`config.mk`:
```
export PLATFORM = ihp-sg13g2
export DESIGN_NAME = fpu_issue_ctrl
export DESIGN_NICKNAME = d
export VERILOG_FILES = /design/src/rtl/fpu_issue_ctrl.sv
export SDC_FILE = /design/constraint.sdc
export NUM_CORES = 1
export LEC_CHECK = 0
export BUFFER_PORTS_ARGS = -buffer_cell sg13g2_buf_2
export CORE_ASPECT_RATIO = 0.9
export CORE_MARGIN = 30
export CORE_UTILIZATION = 40
export DETAILED_ROUTE_END_ITERATION = 8
export PLACE_DENSITY_LB_ADDON = 0.05
export SYNTH_ARGS = -nofsm -noshare
export SYNTH_HDL_FRONTEND = slang
export SYNTH_SLANG_ARGS = --single-unit
```
`constraint.sdc`:
```
create_clock -name in_Clk -period 2.3 [get_ports in_Clk]
set_input_delay 0.46 -clock in_Clk [delete_from_list [all_inputs] [get_ports in_Clk]]
set_output_delay 0.46 -clock in_Clk [all_outputs]
set_load 0.05 [all_outputs]
```
`src/rtl/fpu_issue_ctrl.sv`:
```
// fpu_issue_ctrl: FP instruction issue/writeback controller; FPU_ISSUE_TIMEOUT_EN adds a divide abort timer.
module fpu_issue_ctrl #(
  parameter int TIMEOUT_CYC = 63
) (
  input  logic        in_Clk,
  input  logic        in_Rst,
  input  logic        in_valid,
  input  logic [3:0]  in_FPU_Op,
  input  logic [4:0]  in_rd,
  input  logic [31:0] in_rs1_data,
  input  logic [31:0] in_rs2_data,
  output logic        out_ready,
  output logic [31:0] out_rs1,
  output logic [31:0] out_rs2,
  output logic [3:0]  out_FPU_Op,
  output logic        out_start,
  input  logic        in_fpu_stall,
  input  logic [63:0] in_fpu_data,
  output logic        out_wb_valid,
  output logic [4:0]  out_wb_rd,
  output logic [63:0] out_wb_data,
  output logic        out_wb_is_int,
  output logic        out_illegal,
  output logic        out_timeout
);
  typedef enum logic [2:0] {IDLE, EXEC, LAUNCH, WAIT, WB} state_t;
  state_t state, next;
  logic [4:0] rd_q;
  logic first_q, illegal_q, xfer, wait_done, expire, capture;
  assign out_ready = state == IDLE;
  assign out_start = state == LAUNCH;
  assign out_wb_valid = state == WB;
  assign out_illegal = out_wb_valid && illegal_q;
  assign xfer = in_valid && out_ready;
  // the divider raises stall one cycle late, so the first WAIT cycle is blind
  assign wait_done = state == WAIT && !first_q && !in_fpu_stall;
  assign capture = state == EXEC || wait_done || expire;
`ifdef FPU_ISSUE_TIMEOUT_EN
  localparam int CW = $clog2(TIMEOUT_CYC + 1);
  logic [CW-1:0] cnt;
  logic timeout_q;
  assign expire = state == WAIT && in_fpu_stall && cnt == CW'(TIMEOUT_CYC - 1);
  assign out_timeout = out_wb_valid && timeout_q;
  always_ff @(posedge in_Clk) begin
    if (in_Rst) begin
      cnt <= '0;
      timeout_q <= 1'b0;
    end else begin
      cnt <= state == WAIT ? cnt + CW'(1) : '0;
      if (capture) timeout_q <= expire;
    end
  end
`else
  assign expire = 1'b0;
  assign out_timeout = 1'b0;
`endif
  always_ff @(posedge in_Clk) begin
    if (in_Rst) state <= IDLE;
    else state <= next;
  end
  always_comb begin
    next = state;
    case (state)
      IDLE:    next = in_valid ? (in_FPU_Op == 4'b0010 ? LAUNCH : EXEC) : IDLE;
      EXEC:    next = WB;
      LAUNCH:  next = WAIT;
      WAIT:    next = wait_done || expire ? WB : WAIT;
      WB:      next = IDLE;
      default: next = IDLE;
    endcase
  end
  always_ff @(posedge in_Clk) begin
    if (in_Rst) begin
      out_FPU_Op <= '0;
      rd_q <= '0;
      out_rs1 <= '0;
      out_rs2 <= '0;
      first_q <= 1'b0;
      illegal_q <= 1'b0;
      out_wb_data <= '0;
      out_wb_rd <= '0;
      out_wb_is_int <= 1'b0;
    end else begin
      if (xfer) begin
        out_FPU_Op <= in_FPU_Op;
        rd_q <= in_rd;
        out_rs1 <= in_rs1_data;
        out_rs2 <= in_rs2_data;
      end
      first_q <= state == LAUNCH;
      if (capture) begin
        out_wb_data <= (state == EXEC && out_FPU_Op[3]) || expire ? '0 : in_fpu_data;
        out_wb_rd <= rd_q;
        out_wb_is_int <= out_FPU_Op == 4'b0100 || out_FPU_Op == 4'b0110;
        illegal_q <= state == EXEC && out_FPU_Op[3];
      end
    end
  end
endmodule

```
### Word-level counts from Yosys, hierarchy flattened

Cells that the tools add are included.

* bits in registers: 148
* word-level logic and storage cells: 32

* eq/ne operators: 7
* muxes and demuxes: 5
* reduce and logical (&&, ||, !) cells: 10

Operator list (count)
* 2-to-1 mux 64 bit: 1
* one-hot mux 3 bit (4 select lines): 1
* equality test 4 x 3 -> 1 bit, second input constant: 2
* equality test 3 x 2 -> 1 bit, second input constant: 2
* logical AND 1 bit: 5
* equality test 4 x 2 -> 1 bit, second input constant: 1
* 2-to-1 mux 2 bit: 2
* equality test 3 x 1 -> 1 bit, second input constant: 1
* equality test 3 bit, second input constant: 1
* zero test 3 bit: 1
* 2-to-1 mux 3 bit: 1
* zero test 1 bit: 2
* logical OR 1 bit: 2

### Longest topological paths before layout

Gate-level depths: netlist of the first run.

* depth after elaboration: 5
* gate-level depth with buffers: 8
* mapped depth without buffers: 4

### Worst setup path before layout of the first run

OpenSTA, ideal clock, no wires.

* kind: reg-to-output
* start point: reg state[2]
* end point: out out_illegal
* data arrival time: 1155 ps
* slack: 685 ps
* stages on the path, launching flop included: 5
* buffers on the path: 1
* path through: dfrbpq_1 > buf_8 > inv_1 > nor3_1 > and2_1

* cells in the longest elaborated chain, start to end: 2

RTL lines
* start: declaration: RTL line 27 `state_t state, next;`
* start signal: assignment: RTL line 59 `else state <= next;`
* equality test 3 bit: RTL line 32 `assign out_wb_valid = state == WB;`
* named net out_wb_valid: RTL line 19 `output logic out_wb_valid,`
* logical AND 1 bit: RTL line 33 `assign out_illegal = out_wb_valid && illegal_q;`
* end: declaration: RTL line 23 `output logic out_illegal,`

The timed path passes the listed nets, and every way through them passes these cells.

### Worst setup path in the final report of the first run

* start point: reg state[2]
* end point: out out_illegal

* cells in the longest elaborated chain, start to end: 2

RTL lines (RTL line)
* equality test 3 bit: 32
* logical AND 1 bit: 33

No other way between the ends.

==> flow_metrics.tcl, run 1 <==
set metrics [dict create \
    crit_start "state[2]" \
    core-area_sq_mm 0.02965 \
    pwr-share-seq_pct 49.2 \
    clkTransAtPathRegs_ns 0.03 \
    drv_fanout 1 \
    outcome "finished, violations left" \
    p_clk_share_pct 38.8 \
    grt_start_max_net_pins 17 \
    setup_violations 0 \
    fmax_mhz 639.6 \
    drc 0 \
    drt_wl_total_microns 31940 \
    die_h_microns 224.6 \
    grt_antenna_before_repair 0 \
    tns_ns 0 \
    synth-seq-cells 148 \
    cts_tree "done" \
    ys_top_cells_by_area "dfrbpq_1, nand2_1, a21oi_1" \
    synthCells 664 \
    worstRegToRegCells 6 \
    yosys_warnings 1 \
    power_w 0.007732 \
    hold_class "in2reg" \
    hold_depth 3 \
    crit_path_top_delay_cell "dfrbpq_1" \
    fp-row-count 43 \
    die_w_microns 242.9 \
    p_leak_nw 896.4 \
    nets 1300 \
    required_ns 1.84 \
    first_global_vias 6014 \
    synth.avg_cell_area_sq_um 18.13 \
    p_int_w 0.006095 \
    critPathBufInv 2 \
    cp-end-kind "output pin" \
    root_buffer "buf_8" \
    synth.distinct_cells 27 \
    rsz0062_at_grt "false" \
    cpPeakStageDelay_ns 0.26 \
    track_usage_pct 7.667 \
    crit_family "flip-flops" \
    rr_endpoint "out_rs1[16]" \
    dp_hpwl_microns 26700 \
    violations "max-fanout violations" \
    ant_nets 0 \
    clk_latency_ns 0.37 \
    netlist_area_sq_mm 0.01204 \
    cts_max_level 5 \
    wl_per_cell_microns 27.32 \
    switching_share_pct 21.17 \
    cp_max_fo 7 \
    area_growth_pct 40.05 \
    dr.pass1.iters 4 \
    skew_ns 0.006670 \
    switchingPower_w 0.001637 \
    powerDensity_mw_per_mm2 458.7 \
    path_cells "inv_1 -> nor3_1 -> and2_1 -> buf_2" \
    grtUsagemetal4_pct 0 \
    r2r_slack_ns 0.88 \
    crit_cells 4 \
    drv_slew 0 \
    antennaDiodeCount 0 \
    globalplace.congestion 0.5785 \
    cts_hold_buf 0 \
    postCtsSetupRepairBufs 0 \
    yosysTopAreaCellShare_pct 60.24 \
    path_class "reg2out" \
    dieArea_sq_mm 0.05454 \
    seq_area_frac_synth_pct 60.24 \
    max-slew-margin-rel_pct 88.66 \
    synth_top_area_cell "dfrbpq_1" \
    holdPathEnd "out_wb_data[32]" \
    critPathLaunchType "register" \
    fin_crit_ns 1.563 \
    drive_gt1_share_pct 34.13 \
    cts_buffers 49 \
    grt_overflow 0 \
    avgViaCountPerCell 4.802 \
    ir_worst_vdd_mv 12.17 \
    drt-initial-drc-count 237 \
    use_metal2_pct 18.55 \
    numPortBuffers 282 \
    maxCapViolCount 0 \
    pin_count 284 \
    hold_violations 0 \
    cts_sinks 148 \
    power_frac_comb_pct 12.0 \
    arrival_ns 1.10 \
    tap_cells 0 \
    hold_start "in_fpu_data[32]" \
    vias 5613 \
    fin_crit_sh_pct 67.98 \
    synth_ff_type "dfrbpq_1" \
    globalRoutemetal3Util_pct 12.67 \
    r2r-start "state[2]" \
    clk_path_buf_depth 3 \
    grt_pass1_wl_microns 45790 \
    busiest_layer "Metal2" \
    worst_pin_slew_ns 0.2842 \
    start_util_pct 40.60 \
    cts_repair_resize_count 0 \
]
## per-layer routing
metal	wire (microns)	vias to the layer above
Metal2	16900	2453
Metal3	14700	45
Metal5	0	-
Metal4	338	0
Metal1	-	3115
## tightest hold or removal path, stage by stage
cell and delay (ns):
buf_2 0.06, nand2_1 0.03, a22oi_1 0.04
## cells in the final DEF, fill, tap and decap left out, types with 2 or more instances in the layout
cell type,count
a21oi_2,2
nand2_1,189
buf_8,33
inv_1,53
o21ai_1,4
a22oi_1,37
dfrbpq_1,148
tiehi,148
nand2_2,60
nand3_1,2
nor2b_1,2
nand2b_1,5
buf_16,16
a21oi_1,105
nor3_1,2
buf_1,63
and2_1,5
nor2_1,2
buf_2,286
## sequential cells by signal, summed over array words and instances (netlist names)
signal,count
first_q,1
illegal_q,1
out_FPU_Op,4
out_rs1,32
out_rs2,32
out_wb_data,64
out_wb_is_int,1
out_wb_rd,5
rd_q,5
state,3
## layout make-up
cell class                 count  area [sq um]
sequential                   148          7250
multi-input combinational    421          3681
clock inverter                12         65.32
clock buffer                  49          1504
inverter                      41         223.2
tie                          149          1081
fill                        1680         12790
timing repair buffer         349          3052
## stage by stage
step                utilization (%)  std cells  cell area (sq um)  setup slack, ns  hold WS (ns)
floorplan                         -        811              13100           0.6853        0.2733
global placement              51.57       1108              15290           0.7672        0.2817
detailed placement            51.57       1108              15290           0.7432        0.2822
CTS                           56.86       1169              16860           0.7083        0.2167
global route                  56.86       1169              16860           0.6212        0.2222
finish                        56.86       1169              16860           0.7365        0.2525
## cell families (layout without fill, tap and decap cells)
group                  after synthesis  count (layout)  share of synthesized area (%)
flip-flops                         148             148                          60.24
buffers and inverters               93             451                          9.060
AND/OR/NAND/NOR                    272             272                          18.68
other                                2             149                         0.1206
AO/OA/AOI/OAI                      149             149                          11.90
## worst max path at each step
| stage | slack, ns | to |
|---|---|---|
| final | 0.74 | out_illegal |
| after global routing | 0.62 | out_illegal |
| after CTS | 0.71 | out_illegal |
| after detailed placement | 0.74 | out_rs1[16] |
| after global placement | 0.77 | out_rs2[6] |
| after floorplan | 0.69 | out_illegal |
## power groups by stage
stage / Sequential, W / Combinational (W) / Clock, W
after floorplan: 0.00413 / 0.000359 / 0
after global placement: 0.00383 / 0.000935 / 0
after detailed placement: 0.00383 / 0.000936 / 0
after CTS: 0.00381 / 0.000938 / 0.00304
after global routing: 0.00382 / 0.00100 / 0.00316
final: 0.00380 / 0.000927 / 0.00300
## cell usage after synthesis, drive strengths merged (2+ instances only)
cell,n
a21oi,107
nand2,249
inv,41
buf,52
nor2,2
nand2b,5
and2,5
o21ai,4
nand3,2
a22oi,37
nor3,3
dfrbpq,148
nor2b,3
Power figures use the tool's default switching activity.
==> run 2, diff against run 1 <==
--- a/config.mk
+++ b/config.mk
@@ -5,6 +5,7 @@
 export SDC_FILE = /design/constraint.sdc
 export NUM_CORES = 1
 export LEC_CHECK = 0
+export ABC_AREA = 1
 export BUFFER_PORTS_ARGS = -buffer_cell sg13g2_buf_2
 export CORE_ASPECT_RATIO = 0.9
 export CORE_MARGIN = 30
==> constraint.sdc (replaced) <==
create_clock -name in_Clk -period 1.43 [get_ports in_Clk]
set_input_delay 0.286 -clock in_Clk [delete_from_list [all_inputs] [get_ports in_Clk]]
set_output_delay 0.286 -clock in_Clk [all_outputs]
set_load 0.05 [all_outputs]
==> flow_metrics.tcl, run 2 <==
set metrics [dict create \
    outcome "finished, violations left" \
    violations "max-fanout violations" \
    globalplace.congestion 0.5789 \
    fin_crit_sh_pct 91.27 \
    cpPeakStageDelay_ns 0.20 \
    antennaDiodeCount 0 \
    fmax_mhz 766.2 \
    final_area_sq_mm 0.01837 \
    die_h_microns 231.9 \
    final_cell_mix "buf_2, inv_1, nand2_1" \
    final_common_cell "buf_2" \
    cts_tree "done" \
    path_cells "inv_2 -> nor3_2 -> and2_1 -> buf_4" \
    highest-signal-layer "Metal4" \
    cts_buffers 49 \
    hold_class "in2reg" \
    wl_per_cell_microns 24.55 \
    ys_top_cells_by_area "dfrbpq_1, nand2_1, inv_1" \
    max-slew-margin-rel_pct 90.54 \
    fin_crit_ns 1.305 \
    nets 1519 \
    drt-initial-drc-count 215 \
    die_w_microns 251.0 \
    rsz0062_at_grt "false" \
    synth.avg_cell_area_sq_um 15.38 \
    ant_nets 0 \
    crit_path_top_delay_cell "dfrbpq_2" \
    clk_latency_ns 0.37 \
    synth_ff_type "dfrbpq_1" \
    p_leak_nw 975.2 \
    core-area_sq_mm 0.03241 \
    place_area_sq_mm 0.01677 \
    seq_area_frac_synth_pct 55.19 \
    holdWs_ns 0.03746 \
    tns_ns 0 \
    drc 0 \
    drive_gt1_share_pct 27.95 \
    ys_top_cells_by_count "nand2_1, dfrbpq_1, inv_1, a21oi_1" \
    dieArea_sq_mm 0.05822 \
    synth_top_area_cell "dfrbpq_1" \
    wl_metal3_microns 16030 \
    grt_overflow 0 \
    cts_hold_buf 0 \
    yosys_warnings 1 \
    required_ns 1.14 \
    fp-row-count 45 \
    arrival_ns 1.02 \
    dr.pass1.iters 4 \
    ir_worst_vdd_mv 17.30 \
    grt_pass1_wl_microns 49330 \
    worst_pin_slew_ns 0.2372 \
    setup_violations 0 \
    netlist_area_sq_mm 0.01314 \
    fin_cells 1388 \
    path_class "reg2out" \
    metal2Wirelength_microns 17740 \
    pin_count 284 \
    avgViaCountPerCell 4.586 \
    grt_antenna_before_repair 0 \
    dp_hpwl_microns 28260 \
    cp_max_fo 5 \
    drv_slew 0 \
    first_global_vias 6874 \
    track_usage_pct 7.703 \
    yosysTopAreaCellShare_pct 55.19 \
    largest-register "out_wb_data" \
    vias 6366 \
    placedCellCount 1326 \
    cp-end-kind "output pin" \
    dr_wl_metal4_microns 309 \
    largest_register_ffs 64 \
    synth.distinct_cells 24 \
    power_w 0.01273 \
    area_growth_pct 39.86 \
    critPathLaunchType "register" \
    grt_start_max_net_pins 17 \
    skew_ns 0.006856 \
    tap_cells 0 \
    clkTransAtPathRegs_ns 0.02 \
    cts_sinks 148 \
    synthCells 854 \
    powerDensity_mw_per_mm2 693.0 \
    hold_violations 0 \
    numPortBuffers 282 \
    yosysMostFrequentCell "nand2_1" \
    maxCapViolCount 0 \
    clk_path_buf_depth 3 \
    drt_wl_total_microns 34080 \
    cts_max_level 5 \
    reg_top3 "out_wb_data (64), out_rs1 (32), out_rs2 (32)" \
    root_buffer "buf_8" \
    synth-seq-cells 148 \
    start_util_pct 40.53 \
    drv_fanout 1 \
]
-- run 2: power by group --
part           switching, W  internal [W]
logic               0.00120      0.000571
clock network       0.00145       0.00334
registers          0.000112       0.00607
-- run 2: routing by layer --
layer   GRT usage [%]  vias up
Metal4        0.08073        0
Metal3          13.21       33
Metal2          17.94     2669
Metal1              -     3664
Metal5              0        -
-- run 2: area by class of cell --
| class | count | area [sq um] |
|---|---|---|
| sequential | 148 | 7252 |
| clock inverter | 12 | 65.32 |
| timing repair buffer | 390 | 3444 |
| multi-input combinational | 493 | 4208 |
| fill | 1920 | 14040 |
| clock buffer | 49 | 1504 |
| inverter | 147 | 818.3 |
| tie | 149 | 1081 |
-- run 2: stage by stage --
step                      worst slack, ns  util, %
after floorplan                   0.02648        -
after global placement             0.1451    51.75
after detailed placement           0.1321    51.75
after CTS                         0.05792    56.61
after global routing              0.02203    56.68
final                              0.1248    56.68
-- run 2: final timing paths --
check	from	end	slack [ns]	cells after the start
setup reg to reg	state[0]	out_wb_data[31]	0.25	8
hold reg to reg	out_rs2[25]	out_rs2[25]	0.28	2
setup / recovery	state[2]	out_illegal	0.12	4
hold / removal	in_Rst	illegal_q	0.04	2
-- run 2: cell families (layout without fill, tap and decap cells) --
group	after synthesis	in the layout	share of synthesized area, %
DFF	148	148	55.19
other	2	149	0.1105
AOI/OAI and AO/OA	147	147	10.15
and+or+nand+nor	346	346	21.82
buffers and inverters	211	598	12.72
-- run 2: what timing repair did --
item / CTS / global route
setup buffers: 0 / 1
endpoints found under the setup margin: 1 / 6
gates resized for setup: 1 / 2
hold endpoints to repair: 0 / 0
pin swaps: 0 / 2
gates cloned: 0 / 0
-- run 2: worst max-delay path, delay by kind of cell, from the launching register on --
| kind | cells | cell delay [ns] |
|---|---|---|
| AND/OR/NAND/NOR | 2 | 0.27 |
| flip-flops | 1 | 0.20 |
| buffers and inverters | 2 | 0.18 |
==> run 3, diff against run 2 <==
==> constraint.sdc (replaced) <==
create_clock -name in_Clk -period 1.43 [get_ports in_Clk]
set_input_delay 0.286 -clock in_Clk [delete_from_list [all_inputs] [get_ports in_Clk]]
set_output_delay 0.286 -clock in_Clk [all_outputs]
set_load 0.02 [all_outputs]
==> flow_metrics.tcl, run 3 (same netlist as run 2, synthesis figures left out) <==
set metrics [dict create \
    outcome "finished, violations left" \
    violations "max-fanout violations" \
    numPortBuffers 282 \
    clk_path_buf_depth 3 \
    setup_violations 0 \
    worst_pin_slew_ns 0.2452 \
    cts_buffers 49 \
    register_area_sq_mm 0.007250 \
    powerDensity_mw_per_mm2 672.6 \
    nets 1519 \
    grt_pass1_wl_microns 49330 \
    drv_fanout 1 \
    final_core_util_pct 56.66 \
    place_area_sq_mm 0.01677 \
    cts_max_level 5 \
    drive_gt1_share_pct 27.88 \
    avgViaCountPerCell 4.579 \
    final_cell_mix "buf_2, inv_1, nand2_1" \
    final_area_sq_mm 0.01837 \
    ant_nets 0 \
    reg_top3 "out_wb_data (64), out_rs1 (32), out_rs2 (32)" \
    fin_crit_ns 1.281 \
    grt_antenna_before_repair 0 \
    multiInputGateArea_sq_mm 0.004208 \
    wl_per_cell_microns 24.56 \
    die_h_microns 231.9 \
    hold_violations 0 \
    drv_slew 0 \
    p_leak_nw 975.0 \
    fin_crit_sh_pct 89.61 \
    path_cells "inv_2 -> nor3_2 -> and2_1 -> buf_2" \
    tns_ns 0 \
    root_buffer "buf_8" \
    dr.pass1.iters 4 \
    area_growth_pct 39.81 \
    vias 6356 \
    hold_depth 2 \
    dieArea_sq_mm 0.05822 \
    grt_start_max_net_pins 17 \
    clk_latency_ns 0.37 \
    globalplace.congestion 0.5789 \
    antennaDiodeCount 0 \
    maxCapViolCount 0 \
    n_fill_cell 1923 \
    cts_sinks 148 \
    crit_path_top_delay_cell "dfrbpq_1" \
    fmax_mhz 780.4 \
    crit_cells 4 \
    cp_max_fo 5 \
    max-slew-margin-rel_pct 90.22 \
    first_global_vias 6874 \
    pre_cts_ws_ns 0.1321 \
    skew_ns 0.006896 \
    die_w_microns 251.0 \
    ir_worst_vdd_mv 17.00 \
    cp-end-kind "output pin" \
    drt-initial-drc-count 202 \
    rsz0062_at_grt "false" \
    arrival_ns 1.00 \
    tap_cells 0 \
    cts_hold_buf 0 \
    fp-row-count 45 \
    drc 0 \
    core-area_sq_mm 0.03241 \
    dp_hpwl_microns 28260 \
    path_class "reg2out" \
    clkTransAtPathRegs_ns 0.02 \
    holdWs_ns 0.03873 \
    final_common_cell "buf_2" \
    drt_wl_total_microns 34080 \
    largest_register_ffs 64 \
    critPathLaunchType "register" \
    pin_count 284 \
    crit_family "simple AND/OR/NAND/NOR gates" \
    grt_overflow 0 \
    setup_slack_ns 0.1486 \
    cpPeakStageDelay_ns 0.21 \
    hold_class "in2reg" \
    worstRegToRegCells 8 \
    largest-register "out_wb_data" \
    cts_tree "done" \
    required_ns 1.14 \
    start_util_pct 40.53 \
    track_usage_pct 7.703 \
    critPathBufInv 2 \
]
## run 3: changes by cell type in the layout (fill, tap and decap cells not counted)
cell,previous run,this run
buf_4,7,6
dfrbpq_1,147,148
buf_2,292,293
dfrbpq_2,1,0
## run 3: power breakdown
| group | total, W | switching (W) | internal (W) |
|---|---|---|---|
| sequential | 0.00618 | 0.000112 | 0.00606 |
| combinational | 0.00139 | 0.000829 | 0.000563 |
| clock | 0.00478 | 0.00145 | 0.00334 |
## run 3: area by class of cell
class / instances / area share, %
clock buffers: 49 / 8.190
clock inverters: 12 / 0.3557
tie cells: 149 / 5.888
flip-flops and latches: 148 / 39.48
repair buffers: 390 / 18.72
inverters: 147 / 4.456
multi-input cells: 493 / 22.91
## run 3: metrics by stage
| step | power (W) | instances |
|---|---|---|
| after global placement | 0.007619 | 1326 |
| after CTS | 0.01245 | 1387 |
| after floorplan | 0.007046 | 1001 |
| final | 0.01235 | 1388 |
| after detailed placement | 0.007629 | 1326 |
| after global routing | 0.01283 | 1388 |
## run 3: path summary, 6_finish.rpt
check,slack (ns),to,start
hold reg to reg,0.28,out_rs2[25],out_rs2[25]
setup reg to reg,0.25,out_wb_data[31],state[0]
hold / removal,0.04,illegal_q,in_Rst
setup / recovery,0.15,out_illegal,state[2]
## run 3: timing repair
action | 4_1_cts | 5_1_grt
setup buffers | 0 | 1
pin swaps | 0 | 1
endpoints found under the setup margin | 1 | 5
resized for setup | 1 | 0
## run 3: per-layer routing
metal	up-vias	routed length, microns	global-route usage, %
Metal1	3664	-	-
Metal3	32	16030	13.21
Metal5	-	0	0
Metal4	0	340	0.08073
Metal2	2660	17710	17.94
